`config.mk`:
```
export PLATFORM = asap7
export DESIGN_NAME = truth_table_sweeper
export DESIGN_NICKNAME = d
export VERILOG_FILES = /design/src/rtl/truth_table_sweeper_pkg.sv /design/src/rtl/tts_dwell_counter.sv /design/src/rtl/truth_table_sweeper.sv
export SDC_FILE = /design/constraint.sdc
export NUM_CORES = 1
export LEC_CHECK = 0
export BUFFER_PORTS_ARGS = -buffer_cell BUFx2_ASAP7_75t_R
export CAP_MARGIN = 10
export CORE_MARGIN = 0.75
export CORE_UTILIZATION = 60
export CORNER = TC
export CTS_CLUSTER_DIAMETER = 15
export CTS_CLUSTER_SIZE = 20
export DETAILED_ROUTE_END_ITERATION = 10
export PLACE_DENSITY = 0.85
export SETUP_SLACK_MARGIN = 20.0
export SLEW_MARGIN = 20
export SYNTH_ARGS = -nofsm -noshare
export SYNTH_HDL_FRONTEND = slang
export SYNTH_HIERARCHICAL = 1
export SYNTH_MINIMUM_KEEP_SIZE = 0
export SYNTH_SLANG_ARGS = --single-unit
```
`constraint.sdc`:
```
# times in ps, capacitances in fF
create_clock -name clk -period 470 [get_ports clk]
set_input_delay 47 -clock clk [delete_from_list [all_inputs] [get_ports clk]]
set_output_delay 47 -clock clk [all_outputs]
set_load 2 [all_outputs]
```
`src/rtl/truth_table_sweeper_pkg.sv`:
```
// Shared types and sizing for the truth-table sweeper: FSM states,
// vector space size and the dwell counter width.
package truth_table_sweeper_pkg;

    typedef enum logic [1:0] {
        ST_IDLE = 2'd0,
        ST_RUN  = 2'd1,
        ST_DONE = 2'd2
    } state_e;

    localparam int NUM_VEC  = 8;
    localparam int VEC_W    = 3;
    localparam int HOLD_MAX = 255;
    // Wide enough to hold HOLD_MAX-1, the largest terminal value.
    localparam int DWELL_W  = $clog2(HOLD_MAX + 1);

endpackage

```
`src/rtl/tts_dwell_counter.sv`:
```
// Modulo-HOLD dwell counter. tc_o flags the last cycle of each dwell and
// serves as the sample strobe for the sweeper FSM.
module tts_dwell_counter
    import truth_table_sweeper_pkg::*;
#(
    parameter int HOLD = 10
) (
    input  logic clk,
    input  logic rst_n,
    input  logic clr_i,
    input  logic en_i,
    output logic tc_o
);

    localparam logic [DWELL_W-1:0] LAST = DWELL_W'(HOLD - 1);

    logic [DWELL_W-1:0] count_q;
    logic [DWELL_W-1:0] count_d;

    always_comb begin
        count_d = count_q;
        if (clr_i) begin
            count_d = '0;
        end else if (en_i) begin
            count_d = (count_q == LAST) ? '0 : count_q + 1'b1;
        end
    end

    always_ff @(posedge clk or negedge rst_n) begin
        if (!rst_n) begin
            count_q <= '0;
        end else begin
            count_q <= count_d;
        end
    end

    // With HOLD=1 LAST is zero, so every enabled cycle is terminal.
    assign tc_o = en_i && !clr_i && (count_q == LAST);

endmodule

```
`src/rtl/truth_table_sweeper.sv`:
```
// Sweeps {a,b,c} through vectors 0..7, samples f1/f2 at the end of each dwell
// and compares against golden truth tables, accumulating error statistics.
module truth_table_sweeper
    import truth_table_sweeper_pkg::*;
#(
    parameter int                 HOLD   = 10,
    parameter logic [NUM_VEC-1:0] EXP_F1 = 8'h00,
    parameter logic [NUM_VEC-1:0] EXP_F2 = 8'h00
) (
    input  logic       clk,
    input  logic       rst_n,
    input  logic       start,
    output logic       a,
    output logic       b,
    output logic       c,
    input  logic       f1,
    input  logic       f2,
    output logic       busy,
    output logic       done,
    output logic       pass,
    output logic [3:0] err_count,
    output logic [2:0] first_err_vec,
    output logic       first_err_valid,
    output logic [1:0] state_dbg
);

    localparam logic [VEC_W-1:0] LAST_VEC = VEC_W'(NUM_VEC - 1);

    state_e           state_q, state_d;
    logic [VEC_W-1:0] vec_q, vec_d;
    logic [3:0]       err_q, err_d;
    logic [VEC_W-1:0] fev_q, fev_d;
    logic             fevv_q, fevv_d;

    logic running;
    logic accept;
    logic sample;
    logic mismatch;

    // start is a plain level: it is honoured whenever no sweep is running.
    assign running  = (state_q == ST_RUN);
    assign accept   = !running && start;
    assign mismatch = (f1 != EXP_F1[vec_q]) || (f2 != EXP_F2[vec_q]);

    tts_dwell_counter #(
        .HOLD (HOLD)
    ) u_dwell (
        .clk   (clk),
        .rst_n (rst_n),
        .clr_i (!running),
        .en_i  (running),
        .tc_o  (sample)
    );

    always_ff @(posedge clk or negedge rst_n) begin
        if (!rst_n) begin
            state_q <= ST_IDLE;
            vec_q   <= '0;
            err_q   <= '0;
            fev_q   <= '0;
            fevv_q  <= 1'b0;
        end else begin
            state_q <= state_d;
            vec_q   <= vec_d;
            err_q   <= err_d;
            fev_q   <= fev_d;
            fevv_q  <= fevv_d;
        end
    end

    always_comb begin
        state_d = state_q;
        unique case (state_q)
            ST_IDLE: if (start) state_d = ST_RUN;
            ST_RUN:  if (sample && vec_q == LAST_VEC) state_d = ST_DONE;
            ST_DONE: if (start) state_d = ST_RUN;
            default: state_d = ST_IDLE;
        endcase
    end

    // vec_q drives a/b/c directly; the 3-bit wrap after vector 7 returns the
    // pins to 000 on entry to DONE.
    always_comb begin
        vec_d  = vec_q;
        err_d  = err_q;
        fev_d  = fev_q;
        fevv_d = fevv_q;
        if (accept) begin
            vec_d  = '0;
            err_d  = '0;
            fev_d  = '0;
            fevv_d = 1'b0;
        end else if (sample) begin
            vec_d = vec_q + 1'b1;
            if (mismatch) begin
                err_d = err_q + 4'd1;
                if (!fevv_q) begin
                    fev_d  = vec_q;
                    fevv_d = 1'b1;
                end
            end
        end
    end

    always_comb begin
        {a, b, c}       = vec_q;
        busy            = (state_q == ST_RUN);
        done            = (state_q == ST_DONE);
        pass            = (state_q == ST_DONE) && (err_q == 4'd0);
        err_count       = err_q;
        first_err_vec   = fev_q;
        first_err_valid = fevv_q;
        state_dbg       = state_q;
    end

endmodule

```
==> impl_metrics.ini, run 1 <==
[run_status]
outcome = completed

[floorplanning]
die_area_um2 = 45.6
top_level_ports = 21
die_w_um = 6.76
fp-row-count = 19
die_h_um = 6.76
initial_utilization_pct = 61.7
core_area_um2 = 26.9

[synth]
syn_area_per_cell_um2 = 0.151
seq_area_frac_synth_pct = 48.0
synth_area_um2 = 16.6
yosys_warnings = 33
ys_types = 27
synth_seq_cells = 21
synthCells = 110

[finish]
mostFrequentLayoutCell = BUFx2
nNetsFinal = 155
drive_gt1_share_pct = 33.6
fin_util_pct = 73.8
final_cell_mix = BUFx2 (24), DFFASRHQNx1 (21), TIEHIx1 (21)
n_antenna_cell = 0
area_delta_synth_final_pct = 19.6
num-fill-cells = 133

[drt]
drt_iter0_markers = 11
vias_per_cell = 6.04
m2Wirelength_um = 97
dr.pass1.iters = 4
drc_errors = 0
dr_wl_m3_um = 134
wirelength_um = 271
vias = 1129
antenna_left = 0
wl_per_cell_um = 1.45
wl_m4_um = 29

[clocking]
clk_latency_ps = 46
cts_inserted_buffers = 3
cts_tree = done
hold_buffers = 0
cts_buffer_depth = 2
postCtsResizedCells = 0
clk_pin_slew_ps = 35
post-cts-setup-buffer-count = 0
clock_sinks = 21
root_buffer = BUFx2
htree_levels = 1

[global_routing]
grt_pass1_wl_um = 446
grt_max_degree = 22
grt_overflow = 0
grt_pass1_vias = 1062
grt_usage_pct = 8.03

[sta]
rsz0062_at_grt = false
fmax_ghz = 2.88
skew_ps = 3.87
worst_slew_pin_slew_ps = 92.2
period_needed_ps = 347
finalCritPeriodShare_pct = 73.8
finalSetupTns_ps = 0
slew_violations = 0
slew_headroom_pct = 71.2
setup_violations = 0
hold_viol = 0

[hold_path]
hold_class = primary input to async pin

[setup_path]
cp.required_ps = 501
cp.buffers_inverters = 2
worstPathArrival_ps = 378
crit_top_cell = OA211x2
slowest_stage = DFFASRHQNx1
path_delay_family = simple AND/OR/NAND/NOR gates
startpoint_type = register
slowest_delay_ps = 75
worst-setup-path-type = register to register
crit_fanout = 7
crit_chain = INVx1 > NAND2x2 > INVx4 > AND4x1 > NAND3x1 > NOR2x1 > OA211x2 > NAND2x1 > OA211x2
endpoint_kind = register

[place]
portBuffers = 20
gp_congestion = 0.513
hpwl_um = 209

[run]
maxCapViolCount = 0

[pwr]
powerDensity_nw_per_um2 = 8560
leakagePower_nw = 13.9
power.total_w = 0.000170
vdd_drop_max_v = 0.00467
power breakdown:
part / switching (W) / internal, W / leakage, nW
Clock: 0.0000156 / 0.00000871 / 0.273
Sequential: 0.0000165 / 0.0000599 / 3.23
Combinational: 0.0000332 / 0.0000358 / 10.4
Total: 0.0000653 / 0.000104 / 13.9
through the flow:
stage                     setup WS, ps  hold slack [ps]  std cells  area [um2]
after floorplan                    136             25.8        129        17.4
after global placement             140             62.5        183        19.5
after detailed placement           130             63.3        183        19.5
after CTS                          123             5.62        187        19.8
after global routing               109             3.36        187        19.8
final                              123             5.49        187        19.8
Yosys cell counts:
| library cell | instances | share of area, % |
|---|---|---|
| DFFASRHQNx1 | 21 | 48 |
| BUFx6f | 2 | 1.8 |
| BUFx2 | 2 | 0.88 |
| NOR2x1 | 2 | 1.1 |
| TIEHIx1 | 2 | 0.53 |
| AND2x2 | 5 | 2.6 |
| NAND3x1 | 1 | 0.97 |
| AND3x2 | 2 | 1.2 |
| AND3x1 | 6 | 3.2 |
| OA21x2 | 2 | 1.2 |
| INVx4 | 2 | 1.1 |
| OAI21x1 | 5 | 3.5 |
| OA211x2 | 4 | 2.8 |
| NAND2x2 | 1 | 0.88 |
| AND4x1 | 4 | 2.5 |
| AO21x1 | 2 | 1.1 |
| AO31x2 | 3 | 4.2 |
| OR4x1 | 4 | 2.5 |
| OR5x1 | 2 | 1.4 |
| AND2x4 | 1 | 0.88 |
| XOR2x2 | 2 | 1.9 |
| XNOR2x2 | 3 | 2.9 |
| AO22x2 | 1 | 0.88 |
| OR3x1 | 7 | 3.7 |
| NAND2x1 | 6 | 3.2 |
| AND5x1 | 1 | 0.70 |
| INVx1 | 17 | 4.5 |
routing by layer:
metal	track usage, %	vias up	share of wire, %
M7	0	-	0
M6	0	0	0
M5	3.41	0	3.7
M4	2.33	9	11
M3	16.1	79	49
M2	17.7	614	36
M1	-	427	-
cell type report:
class / instances / area, um2 / area share [%]
Sequential cell: 21 / 7.96 / 40.1
Multi-Input combinational cell: 64 / 7.17 / 36.2
Timing Repair Buffer: 20 / 1.46 / 7.35
Tap cell: 38 / 1.11 / 5.59
Inverter: 19 / 0.919 / 4.63
Tie cell: 21 / 0.919 / 4.63
Clock buffer: 4 / 0.292 / 1.47
cell families after synthesis:
| family | count (synthesis) | synth area share, % |
|---|---|---|
| AO/OA/AOI/OAI | 17 | 13.7 |
| other | 2 | 0.528 |
| AND/OR/NAND/NOR | 42 | 24.7 |
| XOR/XNOR | 5 | 4.84 |
| buffers and inverters | 23 | 8.18 |
| flip-flops | 21 | 48.0 |
sequential cells by signal (all words and copies together) (netlist names):
signal           count
u_dwell/count_q      8
err_count            4
first_err_vec        3
vec_q                3
state_dbg            2
first_err_valid      1
worst paths after layout:
check | startpoint | endpoint | slack, ps | cells after the start
worst max-delay path | state_dbg[0] | first_err_vec[0] | 123 | 9
worst min-delay path | rst_n | u_dwell/count_q[2] | 5 | 1
worst min register to register | u_dwell/count_q[5] | u_dwell/count_q[5] | 74 | 2
worst max register to register | state_dbg[0] | first_err_vec[0] | 123 | 9
min in group clk | start | state_dbg[0] | 22 | 2
max in group asynchronous | rst_n | err_count[2] | 439 | 1
(Power assumes the default switching activity.)
==> inputs of run 2 (changes only) <==
--- a/config.mk
+++ b/config.mk
@@ -8,12 +8,12 @@
 export BUFFER_PORTS_ARGS = -buffer_cell BUFx2_ASAP7_75t_R
 export CAP_MARGIN = 10
 export CORE_MARGIN = 0.75
-export CORE_UTILIZATION = 60
+export CORE_UTILIZATION = 50
 export CORNER = TC
 export CTS_CLUSTER_DIAMETER = 15
 export CTS_CLUSTER_SIZE = 20
 export DETAILED_ROUTE_END_ITERATION = 10
-export PLACE_DENSITY = 0.85
+export PLACE_DENSITY = 0.76
 export SETUP_SLACK_MARGIN = 20.0
 export SLEW_MARGIN = 20
 export SYNTH_ARGS = -nofsm -noshare
==> constraint.sdc (replaced) <==
# times in ps, capacitances in fF
create_clock -name clk -period 296 [get_ports clk]
set_input_delay 29.6 -clock clk [delete_from_list [all_inputs] [get_ports clk]]
set_output_delay 29.6 -clock clk [all_outputs]
set_load 2 [all_outputs]
==> run 2 against run 1 <==
Flip-flop and latch count unchanged. Hold slack lost 2.5 ps. Power up 69%. Combinational power up 88%. Utilization down 7.6 points. Clock power increased by 60%. Non-clock buffer count increased by 17. First-iteration DRC count grew to 3.5 times the previous value. Critical path type unchanged. Largest power group is now combinational logic.
==> impl_metrics.ini, run 2 (synthesized netlist as in run 1, its figures left out) <==
[sta]
worst_slew_pin_slew_ps = 89.8
setup_violations = 0
slew_headroom_pct = 71.9
rsz0062_at_grt = true
slew_violations = 0
finalCritPeriodShare_pct = 97.6
skew_ps = 4.58
setup_slack_ps = 7.08
period_needed_ps = 289
fmax_ghz = 3.46
hold_viol = 0

[drt]
m2Wirelength_um = 103
antenna_left = 0
wirelength_um = 287
wl_m4_um = 23
vias_per_cell = 5.90
dr_wl_m3_um = 147
dr.pass1.iters = 2
vias = 1227
drc_errors = 0
drt_iter0_markers = 38
wl_per_cell_um = 1.38

[pwr]
power.total_w = 0.000286
leakagePower_nw = 16.8
vdd_drop_max_v = 0.00668
powerDensity_nw_per_um2 = 13300

[clocking]
clk_latency_ps = 47
cts_inserted_buffers = 3
root_buffer = BUFx2
clock_sinks = 21
cts_buffer_depth = 2
clk_pin_slew_ps = 36
htree_levels = 1
cts_tree = done

[finish]
design_area_um2 = 21.5
mostFrequentLayoutCell = BUFx2
final_cell_mix = BUFx2 (25), DFFASRHQNx1 (21), TIEHIx1 (21)
n_antenna_cell = 0
drive_gt1_share_pct = 41.6
area_delta_synth_final_pct = 29.6
layoutNonFillerInstCount = 208
largest_register_ffs = 8
nNetsFinal = 172
regMostFlops = u_dwell/count_q

[floorplanning]
die_w_um = 7.26
die_area_um2 = 52.7
die_h_um = 7.26
top_level_ports = 21
fp-row-count = 21
core_area_um2 = 32.5
initial_utilization_pct = 51.1

[place]
pre_cts_ws_ps = 12.0
gp_congestion = 0.520
dp_cells = 196
hpwl_um = 218
placed_area_um2 = 20.5
portBuffers = 20

[run_status]
outcome = completed

[global_routing]
grt_usage_pct = 7.37
grt_pass1_wl_um = 479
grt_max_degree = 22
grt_overflow = 0
grt_pass1_vias = 1136

[setup_path]
worstPathArrival_ps = 319
ff2ff_path_depth = 8
crit_chain = NAND2x2 > INVx4 > AND4x1 > NAND3x1 > NOR2x2 > OA211x2 > NAND2x1 > OA211x2
slowest_delay_ps = 75
crit_fanout = 5
crit_top_cell = OA211x2
endpoint_kind = register
worst-setup-path-type = register to register
startpoint_type = register
cp.buffers_inverters = 1
slowest_stage = DFFASRHQNx1
crit_cells = 8
cp.required_ps = 326
path_delay_family = simple AND/OR/NAND/NOR gates

[hold_path]
hold_class = primary input to async pin

[run]
maxCapViolCount = 0
run 2: cell types whose count changed in the layout (fill, tap and decap cells not counted), sizes merged:
cell / change
BUF: +17
run 2: metrics by stage:
stage | utilization, % | hold WS [ps] | setup TNS (ps)
after floorplan | - | 8.44 | -121
after global placement | 63.0 | 45.3 | 0
after detailed placement | 63.0 | 46.0 | 0
after CTS | 64.7 | 1.24 | 0
after global routing | 66.2 | 1.58 | -1.65
final | 66.2 | 2.95 | 0
run 2: timing repair:
| item | 4_1_cts | 5_1_grt |
|---|---|---|
| endpoints found under the hold margin | 21 | 1 |
| pin swaps | 2 | 5 |
| gates resized for setup | 0 | 2 |
| hold buffers | 1 | 1 |
| setup buffers | 2 | 4 |
| endpoints found under the setup margin | 10 | 15 |
run 2: power breakdown:
part | internal (W) | switching (W)
Clock | 0.0000138 | 0.0000249
Sequential | 0.0000951 | 0.0000220
Combinational | 0.0000682 | 0.0000619
run 2: worst reg2reg max path: stages, from the launching register on:
cell	delay (ps)
DFFASRHQNx1	75
NAND2x2	25
INVx4	9
AND4x1	18
NAND3x1	24
NOR2x2	24
OA211x2	52
NAND2x1	17
OA211x2	27
run 2: path summary, 6_finish.rpt:
path	from	endpoint	slack (ps)
max	state_dbg[1]	first_err_vec[2]	7
min	rst_n	err_count[2]	3
max reg2reg	state_dbg[1]	first_err_vec[2]	7
min reg2reg	u_dwell/count_q[5]	u_dwell/count_q[5]	74
max in group asynchronous	rst_n	first_err_valid	268
min in group clk	start	state_dbg[0]	18
run 2: metal layers:
layer / part of all wire (%) / track usage, % / up-vias
M2: 36 / 16.9 / 677
M6: 0 / 0 / 0
M3: 51 / 14.7 / 72
M1: - / - / 461
M5: 4.2 / 2.78 / 0
M4: 8.0 / 1.88 / 17
M7: 0 / 0 / -
run 2: layout make-up:
cell class                 instances  area (um2)
tie                               21       0.919
fill                             162        11.0
clock buffer                       4       0.292
inverter                          19       0.933
timing repair buffer              37        2.93
sequential                        21        7.96
multi-input combinational         64        7.23
tap                               42        1.22
==> inputs of run 3 (changes only) <==
==> constraint.sdc (replaced) <==
# times in ps, capacitances in fF
create_clock -name clk -period 296 [get_ports clk]
set_input_delay 44.4 -clock clk [delete_from_list [all_inputs] [get_ports clk]]
set_output_delay 44.4 -clock clk [all_outputs]
set_load 2 [all_outputs]
==> run 3 against run 2 <==
Global-route usage hardly changed. Final cell count unchanged. Critical path depth is 1 higher. Critical endpoint is now first_err_vec[1].
==> impl_metrics.ini, run 3 (synthesized netlist as in run 1, its figures left out) <==
[clocking]
cts_tree = done
clk_pin_slew_ps = 36
hold_buffers = 0
cts_buffer_depth = 2
clk_latency_ps = 47
clock_sinks = 21
htree_levels = 1
cts_inserted_buffers = 3
root_buffer = BUFx2

[sta]
rsz0062_at_grt = true
period_needed_ps = 289
hold_viol = 0
setup_violations = 0
fmax_ghz = 3.46
skew_ps = 4.35
worst_slew_pin_slew_ps = 89.4
finalCritPeriodShare_pct = 97.7
slew_headroom_pct = 72.0
slew_violations = 0

[pwr]
combPwrFrac_pct = 45.3
power.total_w = 0.000287
power_switching_w = 0.000110
p_seq_share_pct = 41.1
leakagePower_nw = 17.3
clockPowerShare_pct = 13.6
powerDensity_nw_per_um2 = 13200
switching_share_pct = 38.3
p_int_w = 0.000177
vdd_drop_max_v = 0.00669

[setup_path]
cp.required_ps = 327
path_delay_family = simple AND/OR/NAND/NOR gates
crit_top_cell = OA211x2
crit_fanout = 6
slowest_stage = DFFASRHQNx1
slowest_delay_ps = 69
worst-setup-path-type = register to register
startpoint_type = register
cp.buffers_inverters = 2
crit_chain = INVx2 > NAND2x2 > INVx4 > AND4x1 > NAND3x1 > NOR2x2 > OA211x2 > NAND2x1 > OA211x2
endpoint_kind = register
worstPathArrival_ps = 320

[global_routing]
grt_usage_pct = 7.34
grt_overflow = 0
grt_max_degree = 22
grt_pass1_wl_um = 478
grt_pass1_vias = 1130

[drt]
wl_per_cell_um = 1.45
vias = 1257
drt_iter0_markers = 47
antenna_left = 0
drc_errors = 0
wirelength_um = 301
dr.pass1.iters = 3
vias_per_cell = 6.04

[floorplanning]
top_level_ports = 21
fp-row-count = 21
core_area_um2 = 32.5
die_w_um = 7.26
die_h_um = 7.26
die_area_um2 = 52.7
initial_utilization_pct = 51.1

[finish]
design_area_um2 = 21.8
drive_gt1_share_pct = 42.2
regMostFlops = u_dwell/count_q
n_antenna_cell = 0
nNetsFinal = 172
mostFrequentLayoutCell = BUFx2
final_cell_mix = BUFx2 (23), DFFASRHQNx1 (21), TIEHIx1 (21)
largest_register_ffs = 8
area_delta_synth_final_pct = 31.2

[hold_path]
hold_class = primary input to async pin

[run_status]
outcome = completed

[place]
gp_congestion = 0.520
portBuffers = 20
hpwl_um = 218
placed_area_um2 = 20.5

[run]
maxCapViolCount = 0
-- run 3: worst paths after layout --
kind,to,start,cells past startpoint,slack [ps]
worst min-delay path,err_count[2],rst_n,1,2
worst max-delay path,first_err_vec[1],state_dbg[0],9,7
worst max register to register,first_err_vec[1],state_dbg[0],9,7
min in group clk,state_dbg[0],start,2,16
max in group asynchronous,first_err_valid,rst_n,1,269
worst min register to register,u_dwell/count_q[5],u_dwell/count_q[5],2,74
-- run 3: timing repair --
item / 4_1_cts / 5_1_grt
resized for setup: 1 / 3
pin swaps: 2 / 6
endpoints found under the hold margin: 0 / 0
setup endpoints to repair: 11 / 15
setup buffers: 2 / 6
-- run 3: power by group through the flow --
stage / Combinational (W) / Clock, W / Sequential, W
finish: 0.000130 / 0.0000389 / 0.000118
global placement: 0.000121 / 0 / 0.000118
CTS: 0.000125 / 0.0000391 / 0.000117
floorplan: 0.0000959 / 0 / 0.000116
global route: 0.000136 / 0.0000422 / 0.000120
detailed placement: 0.000123 / 0 / 0.000119
-- run 3: cell type report --
type / count / area, um2
tap: 42 / 1.22
inverter: 19 / 0.933
clock buffer: 4 / 0.292
sequential: 21 / 7.96
timing repair buffer: 37 / 2.96
tie: 21 / 0.919
fill: 156 / 10.7
multi-input combinational: 64 / 7.46
-- run 3: per-stage QoR --
stage	utilization [%]	cells	worst slack (ps)	hold WS, ps	setup TNS, ps
detailed placement	63.0	196	12.0	60.8	0
floorplan	-	129	-21.7	23.2	-121
global placement	63.0	196	15.8	60.1	0
finish	67.0	208	6.92	1.86	0
CTS	64.5	202	7.50	3.33	0
global route	67.0	208	-1.94	0.636	-4.77
-- run 3: metal layers --
layer  vias up  global-route usage, %  wire [um]
M2         694                   16.9        107
M1         461                      -          -
M3          85                   14.7        152
M6           0                      0          0
M4          17                   1.88         28
M5           0                   2.60         13
M7           -                      0          0
